<file path="config.mk">
export PLATFORM = asap7
export DESIGN_NAME = mem_port_arbiter
export DESIGN_NICKNAME = d
export VERILOG_FILES = /design/src/rtl/mem_port_arbiter_pkg.sv /design/src/rtl/mem_port_arbiter_prio_sel.sv /design/src/rtl/mem_port_arbiter.sv
export SDC_FILE = /design/constraint.sdc
export NUM_CORES = 1
export LEC_CHECK = 0
export ABC_AREA = 1
export BUFFER_PORTS_ARGS = -buffer_cell BUFx2_ASAP7_75t_R
export CAP_MARGIN = 30
export CORE_MARGIN = 1.5
export CORE_UTILIZATION = 40
export CORNER = TC
export DETAILED_ROUTE_END_ITERATION = 16
export PLACE_DENSITY = 0.68
export SLEW_MARGIN = 20
export SYNTH_ARGS = -nofsm -noshare
export SYNTH_HDL_FRONTEND = slang
export SYNTH_SLANG_ARGS = --single-unit
</file>
<file path="constraint.sdc">
# times in ps, capacitances in fF
create_clock -name clk_i -period 375 [get_ports clk_i]
set_input_delay 18.75 -clock clk_i [delete_from_list [all_inputs] [get_ports clk_i]]
set_output_delay 18.75 -clock clk_i [all_outputs]
set_load 2 [all_outputs]
</file>
<file path="src/rtl/mem_port_arbiter_pkg.sv">
// Shared types and helpers for the fetch/data RAM port arbiter.
package mem_port_arbiter_pkg;

  // Arbiter FSM states.
  typedef enum logic [1:0] {
    ST_IDLE   = 2'd0,
    ST_ACCESS = 2'd1,
    ST_RESP   = 2'd2
  } arb_state_e;

  // Which requester currently owns the RAM port.
  typedef enum logic {
    OWN_IF = 1'b0,
    OWN_DM = 1'b1
  } owner_e;

  // Access widths in bytes for the two ports.
  localparam int unsigned IF_BYTES = 10;
  localparam int unsigned DM_BYTES = 8;

  // True when an access of 'width' bytes starting at 'addr' fits in the RAM.
  // Full 64-bit unsigned compare, so huge addresses never wrap into range.
  function automatic logic addr_in_range(input logic [63:0] addr,
                                         input int unsigned mem_bytes,
                                         input int unsigned width);
    logic [63:0] limit;
    limit = 64'(mem_bytes) - 64'(width);
    return (addr <= limit);
  endfunction

endpackage

</file>
<file path="src/rtl/mem_port_arbiter_prio_sel.sv">
// Combinational grant selection: data first, fetch on starvation, plus the
// next value of the consecutive-data-grant streak counter.
module arb_prio_sel
  import mem_port_arbiter_pkg::*;
#(
  parameter int unsigned MAX_DATA_STREAK = 4,
  parameter int unsigned STREAK_W        = 3
) (
  input  logic                if_req,
  input  logic                dm_req,
  input  logic                if_flush,
  input  logic                excl_if,
  input  logic                excl_dm,
  input  logic [STREAK_W-1:0] streak,
  output logic                grant_valid,
  output owner_e              grant_owner,
  output logic [STREAK_W-1:0] streak_next
);

  logic if_elig_s;
  logic dm_elig_s;
  logic starve_s;

  // Pick the winner and compute the streak update for that choice.
  always_comb begin
    if_elig_s   = if_req && !if_flush && !excl_if;
    dm_elig_s   = dm_req && !excl_dm;
    starve_s    = if_req && (streak == STREAK_W'(MAX_DATA_STREAK));
    grant_valid = 1'b0;
    grant_owner = OWN_DM;
    streak_next = streak;
    if (if_elig_s && (!dm_elig_s || starve_s)) begin
      grant_valid = 1'b1;
      grant_owner = OWN_IF;
      streak_next = {STREAK_W{1'b0}};
    end else if (dm_elig_s) begin
      grant_valid = 1'b1;
      grant_owner = OWN_DM;
      if (if_req) begin
        if (streak == STREAK_W'(MAX_DATA_STREAK)) begin
          streak_next = streak;
        end else begin
          streak_next = streak + STREAK_W'(1);
        end
      end else begin
        streak_next = {STREAK_W{1'b0}};
      end
    end else begin
      streak_next = streak;
    end
  end

endmodule

</file>
<file path="src/rtl/mem_port_arbiter.sv">
// Shares one byte RAM between the fetch stage (10-byte reads) and the memory
// stage (8-byte reads/writes). IDLE -> ACCESS -> RESP, registered responses.
module mem_port_arbiter
  import mem_port_arbiter_pkg::*;
#(
  parameter int unsigned MEM_BYTES       = 1024,
  parameter int unsigned MAX_DATA_STREAK = 4
) (
  input  logic        clk_i,
  input  logic        rst_i,
  input  logic        if_req_i,
  input  logic [63:0] if_addr_i,
  input  logic        if_flush_i,
  output logic        if_ack_o,
  output logic [79:0] if_instr_o,
  output logic        if_err_o,
  input  logic        dm_req_i,
  input  logic        dm_we_i,
  input  logic [63:0] dm_addr_i,
  input  logic [63:0] dm_wdata_i,
  output logic        dm_ack_o,
  output logic [63:0] dm_rdata_o,
  output logic        dm_err_o,
  output logic        ram_r_en_o,
  output logic        ram_w_en_o,
  output logic [63:0] ram_addr_o,
  output logic [63:0] ram_wdata_o,
  input  logic [63:0] ram_rdata_i,
  input  logic [79:0] ram_instr_i
);

  localparam int unsigned STREAK_W = $clog2(MAX_DATA_STREAK + 1);

  arb_state_e          state_r;
  arb_state_e          state_next_s;
  owner_e              owner_r;
  owner_e              grant_owner_s;
  logic [63:0]         addr_r;
  logic [63:0]         wdata_r;
  logic                we_r;
  logic                oor_r;
  logic [STREAK_W-1:0] streak_r;
  logic [STREAK_W-1:0] streak_next_s;
  logic                grant_valid_s;
  logic                grant_s;
  logic                arb_en_s;
  logic                excl_if_s;
  logic                excl_dm_s;
  logic                access_s;
  logic                if_ack_r;
  logic                if_err_r;
  logic [79:0]         if_instr_r;
  logic                dm_ack_r;
  logic                dm_err_r;
  logic [63:0]         dm_rdata_r;

  // Arbitration happens only in IDLE and RESP; RESP excludes the port just served,
  // because its request is still high during its ack cycle.
  assign arb_en_s  = (state_r == ST_IDLE) || (state_r == ST_RESP);
  assign excl_if_s = (state_r == ST_RESP) && (owner_r == OWN_IF);
  assign excl_dm_s = (state_r == ST_RESP) && (owner_r == OWN_DM);
  assign grant_s   = arb_en_s && grant_valid_s;
  assign access_s  = (state_r == ST_ACCESS);

  arb_prio_sel #(
    .MAX_DATA_STREAK(MAX_DATA_STREAK),
    .STREAK_W       (STREAK_W)
  ) u_prio_sel (
    .if_req     (if_req_i),
    .dm_req     (dm_req_i),
    .if_flush   (if_flush_i),
    .excl_if    (excl_if_s),
    .excl_dm    (excl_dm_s),
    .streak     (streak_r),
    .grant_valid(grant_valid_s),
    .grant_owner(grant_owner_s),
    .streak_next(streak_next_s)
  );

  // Next-state logic for the access sequencer.
  always_comb begin
    state_next_s = state_r;
    case (state_r)
      ST_IDLE: begin
        if (grant_s) begin
          state_next_s = ST_ACCESS;
        end else begin
          state_next_s = ST_IDLE;
        end
      end
      ST_ACCESS: begin
        state_next_s = ST_RESP;
      end
      ST_RESP: begin
        if (grant_s) begin
          state_next_s = ST_ACCESS;
        end else begin
          state_next_s = ST_IDLE;
        end
      end
      default: begin
        state_next_s = ST_IDLE;
      end
    endcase
  end

  // State register and starvation streak counter.
  always_ff @(posedge clk_i) begin
    if (rst_i) begin
      state_r  <= ST_IDLE;
      streak_r <= {STREAK_W{1'b0}};
    end else begin
      state_r <= state_next_s;
      if (grant_s) begin
        streak_r <= streak_next_s;
      end
    end
  end

  // Latch the winning request so the RAM sees stable controls in ACCESS.
  always_ff @(posedge clk_i) begin
    if (rst_i) begin
      owner_r <= OWN_IF;
      addr_r  <= 64'd0;
      wdata_r <= 64'd0;
      we_r    <= 1'b0;
      oor_r   <= 1'b0;
    end else if (grant_s) begin
      owner_r <= grant_owner_s;
      if (grant_owner_s == OWN_IF) begin
        addr_r  <= if_addr_i;
        wdata_r <= 64'd0;
        we_r    <= 1'b0;
        oor_r   <= !addr_in_range(if_addr_i, MEM_BYTES, IF_BYTES);
      end else begin
        addr_r  <= dm_addr_i;
        wdata_r <= dm_wdata_i;
        we_r    <= dm_we_i;
        oor_r   <= !addr_in_range(dm_addr_i, MEM_BYTES, DM_BYTES);
      end
    end
  end

  // Capture the RAM result at the end of ACCESS; acks become one-cycle pulses in RESP.
  // A fetch flushed during its ACCESS still reads, but is neither acked nor captured.
  always_ff @(posedge clk_i) begin
    if (rst_i) begin
      if_ack_r   <= 1'b0;
      if_err_r   <= 1'b0;
      if_instr_r <= 80'd0;
      dm_ack_r   <= 1'b0;
      dm_err_r   <= 1'b0;
      dm_rdata_r <= 64'd0;
    end else if (access_s) begin
      if (owner_r == OWN_IF) begin
        dm_ack_r <= 1'b0;
        dm_err_r <= 1'b0;
        if (if_flush_i) begin
          if_ack_r <= 1'b0;
          if_err_r <= 1'b0;
        end else begin
          if_ack_r   <= 1'b1;
          if_err_r   <= oor_r;
          if_instr_r <= oor_r ? 80'd0 : ram_instr_i;
        end
      end else begin
        if_ack_r   <= 1'b0;
        if_err_r   <= 1'b0;
        dm_ack_r   <= 1'b1;
        dm_err_r   <= oor_r;
        dm_rdata_r <= (oor_r || we_r) ? 64'd0 : ram_rdata_i;
      end
    end else begin
      if_ack_r <= 1'b0;
      if_err_r <= 1'b0;
      dm_ack_r <= 1'b0;
      dm_err_r <= 1'b0;
    end
  end

  // RAM pins are live only in ACCESS; the write enable is also cut by reset.
  assign ram_r_en_o  = access_s && !oor_r && !we_r;
  assign ram_w_en_o  = access_s && !oor_r && we_r && !rst_i;
  assign ram_addr_o  = access_s ? addr_r : 64'd0;
  assign ram_wdata_o = (access_s && we_r) ? wdata_r : 64'd0;

  assign if_ack_o   = if_ack_r;
  assign if_err_o   = if_err_r;
  assign if_instr_o = if_instr_r;
  assign dm_ack_o   = dm_ack_r;
  assign dm_err_o   = dm_err_r;
  assign dm_rdata_o = dm_rdata_r;

endmodule

</file>
==> results of run 1 <==
[cell type report]
class | instances | area, um2
sequential | 284 | 82.84
fill | 2219 | 189.7
clock inverter | 4 | 0.9914
clock buffer | 24 | 6.401
tap | 168 | 4.899
timing repair buffer | 1575 | 117.9
inverter | 292 | 12.96
multi-input combinational | 1009 | 101.1
[what timing repair did]
| action | CTS | global route |
|---|---|---|
| hold endpoints to repair | 278 | 149 |
| setup buffers | 0 | 2 |
| cloned | 0 | 1 |
| gates resized for setup | 8 | 17 |
| hold buffers | 491 | 422 |
| endpoints found under the setup margin | 103 | 124 |
[per-layer routing]
layer  vias up  GRT usage (%)
M7           -              0
M6           0              0
M5          10          4.214
M4         432          6.599
M3        2167          24.21
M2       11495          25.83
M1        8527              -
[worst max path at each step]
stage / cells after the start / endpoint
after floorplan: 10 / addr_r[48]$_SDFFE_PP0P_
after detailed placement: 6 / oor_r$_SDFFE_PP0P_
final: 6 / ram_wdata_o[18]
after global routing: 7 / ram_addr_o[57]
after CTS: 7 / ram_addr_o[57]
after global placement: 6 / oor_r$_SDFFE_PP0P_
[flip-flops by register name, summed over array words and instances (netlist names)]
signal	cells
if_err_o	1
if_instr_o	80
state_r	2
dm_rdata_o	64
dm_err_o	1
if_ack_o	1
streak_r	3
we_r	1
addr_r	64
dm_ack_o	1
owner_r	1
oor_r	1
wdata_r	64
[through the flow]
| step | setup slack, ps | util [%] | setup TNS (ps) |
|---|---|---|---|
| floorplan | 90.95 | - | 0 |
| global placement | 47.68 | 48.69 | 0 |
| detailed placement | 39.49 | 48.69 | 0 |
| finish | 0.7922 | 63.30 | 0 |
| global route | -6.105 | 63.30 | -95.82 |
| CTS | -1.870 | 57.08 | -5.515 |
[Yosys cell counts (all sizes together)]
| cell type | instances | area share [%] |
|---|---|---|
| AOI22 | 65 | 4.5 |
| AO32 | 141 | 7.9 |
| AND4 | 3 | 0.15 |
| NOR3 | 3 | 0.23 |
| AND3 | 77 | 3.2 |
| AO21 | 67 | 2.8 |
| NOR2 | 292 | 12 |
| OR3 | 2 | 0.084 |
| XOR2 | 2 | 0.15 |
| XNOR2 | 1 | 0.077 |
| OR2 | 3 | 0.13 |
| NAND2 | 93 | 3.9 |
| NAND3 | 10 | 0.77 |
| OR4 | 5 | 0.24 |
| DFFHQN | 284 | 40 |
| OA21 | 35 | 1.7 |
| AND2 | 105 | 4.4 |
| OAI21 | 33 | 1.8 |
| BUF | 146 | 5.7 |
| INV | 292 | 6.1 |
| AOI21 | 72 | 4.0 |
[worst max-delay path: cells and delay by family, from the launching register on]
family        cells  cell delay, ps
simple gates      2              59
flops             1              66
buf+inv           4             114
[cells by family (layout without fill, tap and decap cells)]
group                  after synthesis  after routing  share of synthesized area, %
flip-flops                         284            284                         39.69
AO/OA/AOI/OAI                      413            413                         22.81
XOR/XNOR                             3              3                        0.2306
buffers and inverters              438           1895                         11.86
AND/OR/NAND/NOR                    593            593                         25.41
[power groups by stage]
stage               clock network (mW)  logic [mW]  registers (mW)
global placement                     0       0.406            1.02
detailed placement                   0       0.409            1.02
finish                           0.711       0.609           0.988
floorplan                            0       0.299            1.01
global route                     0.738       0.633           0.988
CTS                              0.716       0.507           0.989
==> out/metrics.csv, run 1 <==
stage,metric,value,unit
setup_path,ff2ff_setup_slack,5,ps
final_layout,antenna_cells,0,
hold_path,holdPathEnd,addr_r[31]$_SDFFE_PP0P_,
floorplan,row_count,84,
synthesis,syn_nets,2073,
setup_path,startpoint_type,flop,
detailed_routing,wl_m3,3.713,mm
power,p_sw_share,28.94,%
detailed_routing,drtAntennaViolNets,0,
timing,report.final.hold_viol_count,0,
clock_network,cts_buffers,18,
setup_path,cp.arrival,355,ps
synthesis,synth.distinct_cells,30,
hold_path,min_delay_path_depth,6,
timing,drv_slew,0,
power,vdd_drop_max,3.682,mV
power,clkPwrFrac,30.8,%
clock_network,cts_tree,built,
grt,grt_pass1_wl,10.65,mm
job,cap_violations,0,
placed_design,dp.cells,2411,
timing,post-route-period-util,99.79,%
setup_path,max_stage_delay,66,ps
grt,grt_overflow_total,0,
setup_path,worstPathCellList,"INVx2, NOR2x1, BUFx5, BUFx10, AND3x1, BUFx2",
placed_design,dpl_cell_area,251.6,um2
floorplan,die-area,667.7,um2
synthesis,yosysWarnings,1,
clock_network,cts_buffer_depth,3,
floorplan,ios,620,
final_layout,final_layout_size_suffix_gt1_share,55.24,%
run_status,outcome,"complete, no violations",
clock_network,clockRootBuffer,BUFx8,
grt,grt_pass1_vias,18893,
final_layout,synthToLayoutAreaGrowth,56.78,%
power,intPower,1.639,mW
clock_network,clk_latency,94,ps
setup_path,r2r_end,addr_r[50]$_SDFFE_PP0P_,
grt,grt_use_total,12.41,%
floorplan,start_util,40.37,%
setup_path,slowest_stage,DFFHQNx1,
grt,grt_start_max_net_pins,150,
setup_path,crit_start,state_r[1]$_SDFF_PP0_,
setup_path,rr_worst_depth,11,
timing,finClkSkew,13.01,ps
power,cellLeakagePower,314.5,nW
hold_path,hold_path.class,in2reg,
detailed_routing,routed-via-count,22631,
detailed_routing,m2Wirelength,2.458,mm
detailed_routing,finalWirelength,7.869,mm
clock_network,clk_pin_slew_worst_paths,18,ps
clock_network,clock_sinks,284,
final_layout,design_area,327.1,um2
timing,setup_viol,0,
setup_path,path_class,reg2out,
power,p_comb_share,26.4,%
placed_design,portBuffers,619,
setup_path,path_max_fanout,55,
timing,relSlewSlack,25.41,%
detailed_routing,drc,0,
power,power_switching,668.0,uW
detailed_routing,wl_m4,1.242,mm
detailed_routing,via_per_inst,6.743,
detailed_routing,wire_per_inst,2.345,um
hold_path,hp-start,dm_addr_i[31],
timing,fin_crit,374.2,ps
setup_path,critPathCaptureType,output port,
timing,worst_pin_slew,238.7,ps
floorplan,die_w,25.84,um
detailed_routing,drtIter0Drc,410,
synthesis,postSynthAreaPerCell,0.1205,um2
timing,maxClockFrequency,2.672,GHz
clock_network,h-tree-depth,1,
final_layout,layout.nets,3522,
synthesis,synth_cells,1731,
final_layout,mostFrequentLayoutCell,BUFx2,
timing,rsz0062_at_grt,yes,
synthesis,ys_seq_elements,284,
final_layout,instances_no_fill,3356,
synthesis,yosysSeqAreaShare,39.69,%
placed_design,gp_congestion,0.5982,
detailed_routing,firstDrtPassIters,4,
power,power_density,7055,nW/um2
timing,hold_slack,2.918,ps
synthesis,synth_area,208.7,um2
floorplan,fp.coreArea,516.8,um2
setup_path,required,356,ps
placed_design,dp_hpwl,5.066,mm
setup_path,reg2reg_from,state_r[0]$_SDFF_PP0_,
detailed_routing,top_layer,M6,
power,power,2.308,mW
floorplan,die_y,25.84,um
power,seq_power_share,42.8,%
final_layout,final_cell_mix,"BUFx2, NOR2x1, INVx1",
Power figures use the tool's default switching activity.
==> run 2, diff against run 1 <==
--- a/config.mk
+++ b/config.mk
@@ -6,13 +6,12 @@
 export NUM_CORES = 1
 export LEC_CHECK = 0
 export ABC_AREA = 1
-export BUFFER_PORTS_ARGS = -buffer_cell BUFx2_ASAP7_75t_R
 export CAP_MARGIN = 30
 export CORE_MARGIN = 1.5
 export CORE_UTILIZATION = 40
 export CORNER = TC
 export DETAILED_ROUTE_END_ITERATION = 16
-export PLACE_DENSITY = 0.68
+export DONT_BUFFER_PORTS = 1
 export SLEW_MARGIN = 20
 export SYNTH_ARGS = -nofsm -noshare
 export SYNTH_HDL_FRONTEND = slang
==> out/metrics.csv, run 2 (synthesized netlist as in run 1, its figures left out) <==
stage,metric,value,unit,change
timing,drv_slew,0,,unchanged
final_layout,largest_reg_flops,80,,unchanged
setup_path,critPathCaptureType,flop,,
floorplan,ios,620,,unchanged
final_layout,multiInputGateArea,101.1,um2,about the same
final_layout,synthToLayoutAreaGrowth,30.74,%,
clock_network,clockRootBuffer,BUFx8,,
setup_path,rr_worst_depth,12,,+1
power,power,2.164,mW,-6.2%
clock_network,cts_buffer_depth,3,,unchanged
grt,grt_start_max_net_pins,150,,unchanged
final_layout,instances_no_fill,2620,,-22%
detailed_routing,drtAntennaViolNets,0,,unchanged
final_layout,final_layout_size_suffix_gt1_share,41.76,%,-13 points
timing,finClkSkew,9.405,ps,-3.607 ps
timing,fin_ws,13.92,ps,+13.13 ps
placed_design,dpl_cell_area,205.7,um2,-18%
setup_path,crit_buf_inv,6,,+2
setup_path,worstPathCellList,"NAND2x1, INVx1, AOI21x1, INVx2, AOI21x1, BUFx6f, NOR2x2, BUFx6f, AOI22x1, BUFx2, NOR2x1, BUFx2",,
power,vdd_drop_max,3.487,mV,-5.3%
run_status,outcome,"finished, violations left",,
final_layout,design_area,272.8,um2,-17%
detailed_routing,routed-via-count,18871,,-17%
grt,grt_pass1_vias,15330,,-19%
setup_path,ff2ff_setup_slack,14,ps,+9 ps
setup_path,path_max_fanout,39,,-29%
floorplan,start_util,40.37,%,unchanged
setup_path,crit_end,wdata_r[38]$_SDFFE_PP0P_,,
timing,rsz0062_at_grt,no,,
clock_network,clk_latency,89,ps,-4 ps
final_layout,nFillCells,2393,,+7.8%
timing,post-route-period-util,96.29,%,-3.5 points
setup_path,crit_family,buffers and inverters,,
timing,fin_crit,361.1,ps,-13.13 ps
grt,grt_overflow_total,0,,unchanged
floorplan,fp.coreArea,516.8,um2,unchanged
timing,worst_pin_slew,263.5,ps,+24.85 ps
detailed_routing,drtIter0Drc,427,,+4.1%
final_layout,seqCellArea,82.84,um2,unchanged
setup_path,cp.depth,12,,+6
placed_design,gp_congestion,0.6047,,+1.1%
timing,report.final.hold_viol_count,176,,+176
power,power_density,7934,nW/um2,+12%
setup_path,startpoint_type,flop,,
grt,grt_use_total,10.63,%,-1.8 points
final_layout,layout.nets,2784,,-21%
clock_network,cts_tree,built,,
timing,relSlewSlack,17.65,%,-7.8 points
detailed_routing,finalWirelength,6.847,mm,-13%
placed_design,dp.cells,1785,,-26%
setup_path,slowest_stage,DFFHQNx2,,
setup_path,reg2reg_from,state_r[0]$_SDFF_PP0_,,
clock_network,cts_buffers,17,,-1
floorplan,row_count,84,,unchanged
clock_network,h-tree-depth,1,,unchanged
timing,maxClockFrequency,2.770,GHz,+3.6%
floorplan,die_y,25.84,um,unchanged
placed_design,place_ws,31.56,ps,-7.933 ps
placed_design,portBuffers,0,,-100%
setup_path,path_class,reg2reg,,
hold_path,hold_path.class,in2reg,,
clock_network,clk_pin_slew_worst_paths,19,ps,about the same
final_layout,mostFrequentLayoutCell,BUFx2,,
run_status,violations,negative hold slack,,
final_layout,utilization,52.78,%,-11 points
final_layout,antenna_cells,0,,unchanged
setup_path,required,458,ps,+102 ps
timing,setup-tns-final,0,ps,unchanged
timing,setup_viol,0,,unchanged
floorplan,die_w,25.84,um,unchanged
floorplan,die-area,667.7,um2,unchanged
detailed_routing,firstDrtPassIters,4,,unchanged
setup_path,r2r_end,wdata_r[38]$_SDFFE_PP0P_,,
setup_path,crit_start,state_r[0]$_SDFF_PP0_,,
setup_path,max_stage_delay,74,ps,+8 ps
timing,hold_slack,-44.12,ps,-47.03 ps
power,cellLeakagePower,252.3,nW,-20%
placed_design,dp_hpwl,4.505,mm,-11%
clock_network,clock_sinks,284,,unchanged
setup_path,cp.arrival,444,ps,+89 ps
detailed_routing,drc,0,,unchanged
grt,grt_pass1_wl,9.041,mm,-15%
job,cap_violations,0,,unchanged
detailed_routing,wire_per_inst,2.613,um,+11%
detailed_routing,via_per_inst,7.203,,+6.8%
final_layout,final_cell_mix,"BUFx2, NOR2x1, INVx1",,
==> run 2: how the worst min path moves through the flow <==
stage | endpoint | start | depth (start not counted)
2_1_floorplan | wdata_r[0]$_SDFFE_PP0P_ | dm_wdata_i[0] | 2
3_5_place_dp | wdata_r[3]$_SDFFE_PP0P_ | dm_wdata_i[3] | 2
6_report | addr_r[57]$_SDFFE_PP0P_ | if_addr_i[57] | 3
4_1_cts | addr_r[62]$_SDFFE_PP0P_ | dm_addr_i[62] | 2
3_3_place_gp | wdata_r[52]$_SDFFE_PP0P_ | dm_wdata_i[52] | 2
5_1_grt | dm_rdata_o[2]$_SDFFE_PP0P_ | ram_rdata_i[2] | 2
==> run 2: worst register-to-register path, stage delays in order (launching register included) <==
cell	delay, ps
DFFHQNx2	74
NAND2x1	25
INVx1	13
AOI21x1	22
INVx2	15
AOI21x1	21
BUFx6f	22
NOR2x2	11
BUFx6f	35
AOI22x1	61
BUFx2	26
NOR2x1	9
BUFx2	22
==> run 2: where the power goes <==
part	leakage, nW	internal, mW	total (mW)	switching (mW)
clock network	10.5	0.361	0.695	0.334
logic	179	0.218	0.482	0.263
registers	63.1	0.963	0.988	0.0249
==> run 2: area by class of cell <==
type	instances	share of cell area, %
multi-input cells	1009	37.06
flip-flops and latches	284	30.37
repair buffers	838	23.51
inverters	292	4.746
clock buffers	23	2.293
well taps	168	1.796
clock inverters	6	0.2245
==> run 2: per-layer routing <==
metal / vias to the layer above / wire length, um / track usage (%)
M3: 1755 / 3098 / 19.89
M6: 0 / 0 / 0
M5: 0 / 495 / 4.632
M2: 9668 / 2097 / 21.30
M1: 7053 / - / -
M7: - / 0 / 0
M4: 395 / 1156 / 6.691
==> run 2: repair_timing <==
item | 4_1_cts | 5_1_grt
cloned | 0 | 0
hold endpoints to repair | 280 | 274
hold buffers | 364 | 437
setup buffers | 0 | 2
pin swaps | 0 | 0
endpoints found under the setup margin | 21 | 57
==> run 3, diff against run 2 <==
--- a/config.mk
+++ b/config.mk
@@ -6,7 +6,6 @@
 export NUM_CORES = 1
 export LEC_CHECK = 0
 export ABC_AREA = 1
-export CAP_MARGIN = 30
 export CORE_MARGIN = 1.5
 export CORE_UTILIZATION = 40
 export CORNER = TC
@@ -15,4 +14,6 @@
 export SLEW_MARGIN = 20
 export SYNTH_ARGS = -nofsm -noshare
 export SYNTH_HDL_FRONTEND = slang
+export SYNTH_HIERARCHICAL = 1
+export SYNTH_MINIMUM_KEEP_SIZE = 0
 export SYNTH_SLANG_ARGS = --single-unit
==> out/metrics.csv, run 3 <==
stage,metric,value,unit,change
synthesis,synthArstFlopShare,0,%,unchanged
timing,fin_ws,11.24,ps,-2.685 ps
clock_network,clk_latency,87,ps,-2 ps
hold_path,min_delay_path_depth,2,,-1
setup_path,path_max_fanout,23,,-41%
setup_path,cp.arrival,345,ps,-99 ps
synthesis,yosysSeqAreaShare,42.88,%,+3.2 points
clock_network,clock_sinks,284,,unchanged
setup_path,path_class,reg2out,,
synthesis,synth_area,193.1,um2,-7.4%
timing,setup_viol,0,,unchanged
timing,drv_slew,0,,unchanged
final_layout,final_cell_mix,"BUFx2, DFFHQNx1, NOR2x1",,
power,vdd_drop_max,8.330,mV,+140%
setup_path,reg2reg_from,owner_r$_SDFFE_PP0P_,,
hold_path,hp-start,dm_addr_i[50],,
synthesis,ys_seq_elements,284,,unchanged
final_layout,layout.nets,2522,,-9.4%
synthesis,ys_top_cells_by_count,"DFFHQNx1, NOR2x1, INVx1",,
synthesis,syn_nets,1886,,-9.0%
power,power_density,8196,nW/um2,+3.3%
timing,post-route-period-util,97.00,%,+0.72 points
setup_path,slowest_stage,DFFHQNx2,,
timing,report.final.hold_viol_count,108,,-39%
hold_path,hold_path.class,in2reg,,
setup_path,crit_buf_inv,3,,-3
synthesis,synthFlopType,DFFHQNx1,,
placed_design,place_ws,34.85,ps,+3.288 ps
timing,worst_pin_slew,222.9,ps,-40.63 ps
hold_path,holdPathEnd,addr_r[50]$_SDFFE_PP0P_,,
final_layout,design_area,250.8,um2,-8.0%
detailed_routing,wire_per_inst,2.761,um,+5.6%
setup_path,ff2ff_setup_slack,13,ps,about the same
floorplan,fp.coreArea,473.6,um2,-8.4%
clock_network,h-tree-depth,1,,unchanged
grt,grt_start_max_net_pins,84,,-44%
placed_design,portBuffers,0,,unchanged
grt,grt_pass1_vias,13957,,-9.0%
timing,fin_crit,363.8,ps,+2.685 ps
final_layout,final_layout_size_suffix_gt1_share,46.26,%,+4.5 points
job,cap_violations,0,,unchanged
clock_network,cts_buffers,17,,unchanged
detailed_routing,finalWirelength,6.488,mm,-5.2%
detailed_routing,firstDrtPassIters,5,,+1
setup_path,critPathCaptureType,output port,,
final_layout,antenna_cells,0,,unchanged
synthesis,yosysTopAreaCell,DFFHQNx1,,
timing,hold_slack,-44.59,ps,-0.4681 ps
clock_network,clk_pin_slew_worst_paths,22,ps,+3 ps
floorplan,start_util,40.78,%,+0.41 points
placed_design,dpl_cell_area,191.5,um2,-6.9%
clock_network,cts_tree,built,,
placed_design,dp_hpwl,4.204,mm,-6.7%
setup_path,crit_family,buffers and inverters,,
setup_path,required,356,ps,-102 ps
final_layout,synthToLayoutAreaGrowth,29.88,%,
timing,maxClockFrequency,2.749,GHz,-0.74%
grt,grt_use_total,10.60,%,-0.035 points
synthesis,ys_top_cells_by_area,"DFFHQNx1, NOR2x1, AND2x2",,
final_layout,multiInputGateArea,90.25,um2,-11%
detailed_routing,via_per_inst,7.349,,+2.0%
detailed_routing,routed-via-count,17269,,-8.5%
final_layout,mostFrequentLayoutCell,BUFx2,,
synthesis,yosysWarnings,33,,+32
run_status,violations,negative hold slack,,
clock_network,cts_buffer_depth,3,,unchanged
floorplan,die_w,24.97,um,-3.4%
setup_path,r2r_end,addr_r[56]$_SDFFE_PP0P_,,
detailed_routing,drtIter0Drc,513,,+20%
setup_path,rr_worst_depth,11,,-1
synthesis,synth.most_common_cell,DFFHQNx1,,
final_layout,nFillCells,2113,,-12%
synthesis,postSynthAreaPerCell,0.1251,um2,+3.8%
grt,grt_overflow_total,0,,unchanged
detailed_routing,drc,0,,unchanged
placed_design,dp.cells,1597,,-11%
timing,finClkSkew,8.338,ps,-1.068 ps
floorplan,ios,620,,unchanged
placed_design,gp_congestion,0.5890,,-2.6%
floorplan,row_count,80,,-4.8%
run_status,outcome,"finished, violations left",,
final_layout,seqCellArea,82.84,um2,unchanged
setup_path,worstPathCellList,"BUFx3, NOR2x2, INVx3, BUFx6f, NOR2x1",,
final_layout,instances_no_fill,2350,,-10%
setup_path,startpoint_type,flop,,
synthesis,synth.distinct_cells,23,,-23%
detailed_routing,drtAntennaViolNets,0,,unchanged
setup_path,max_stage_delay,67,ps,-6 ps
timing,relSlewSlack,30.35,%,+13 points
setup_path,crit_start,state_r[0]$_SDFF_PP0_,,
floorplan,die_y,24.97,um,-3.4%
clock_network,clockRootBuffer,BUFx8,,
synthesis,synth_cells,1544,,-11%
synthesis,netlist.area_leader.share,42.88,%,+3.2 points
power,cellLeakagePower,230.8,nW,-8.5%
grt,grt_pass1_wl,8.315,mm,-8.0%
floorplan,die-area,623.7,um2,-6.6%
final_layout,largest_reg_flops,80,,unchanged
## run 3: cell types whose count changed in the layout (fill, tap and decap cells not counted), sizes merged, moves of 65 or more
| cell | previous run | this run |
|---|---|---|
| AND2 | 105 | 204 |
| AOI22 | 65 | 0 |
| AOI21 | 72 | 7 |
| BUF | 861 | 772 |
| NAND2 | 93 | 25 |
| AO21 | 67 | 0 |
## run 3: final cells by class
class,count,share of cell area [%]
Tap cell,160,1.860
Clock buffer,24,2.290
Timing Repair Buffer,748,22.43
Inverter,238,4.226
Multi-Input combinational cell,891,35.98
Sequential cell,284,33.03
Clock inverter,5,0.1860
## run 3: repair_timing
item / CTS / global route
resized for setup: 0 / 17
setup buffers: 0 / 5
endpoints found under the setup margin: 0 / 103
hold buffers: 327 / 392
endpoints found under the hold margin: 278 / 243
## run 3: worst register-to-register path: cells and delay by family, from the launching register on
family | cells | stage delay [ps]
and+or+nand+nor | 6 | 133
AOI/OAI and AO/OA | 1 | 89
buffers and inverters | 4 | 72
DFF | 1 | 62
## run 3: per-stage QoR
step / power [mW] / setup TNS [ps] / utilization, %
floorplan: 1.277 / 0 / -
global route: 2.106 / -67.72 / 52.97
detailed placement: 1.300 / 0 / 40.44
CTS: 1.986 / 0 / 46.78
finish: 2.056 / 0 / 52.97
global placement: 1.299 / 0 / 40.44
## run 3: power breakdown
part	leakage [nW]	switching (mW)	internal (mW)
registers	63.2	0.0281	0.966
logic	158	0.204	0.214
clock network	9.29	0.321	0.322
## run 3: how the worst max path moves through the flow
stage,end,cells after the start
floorplan,addr_r[25]$_SDFFE_PP0P_,13
global placement,wdata_r[34]$_SDFFE_PP0P_,10
detailed placement,addr_r[31]$_SDFFE_PP0P_,10
CTS,wdata_r[50]$_SDFFE_PP0P_,12
global route,wdata_r[26]$_SDFFE_PP0P_,12
finish,ram_addr_o[33],5
## run 3: cells by family after synthesis
kind of cell	after synthesis	share of synthesized area (%)
compound gates	292	19.04
simple gates	599	27.60
flops	284	42.88
buf+inv	369	10.48
## run 3: per-layer routing
metal / track usage, % / wire length [um] / up-vias / share of wire [%]
M3: 19.95 / 2926 / 1888 / 45
M5: 4.545 / 474 / 2 / 7.3
M6: 0 / 0 / 0 / 0
M7: 0 / 0 / - / 0
M2: 20.66 / 1947 / 8555 / 30
M1: - / - / 6411 / -
M4: 7.331 / 1140 / 413 / 18
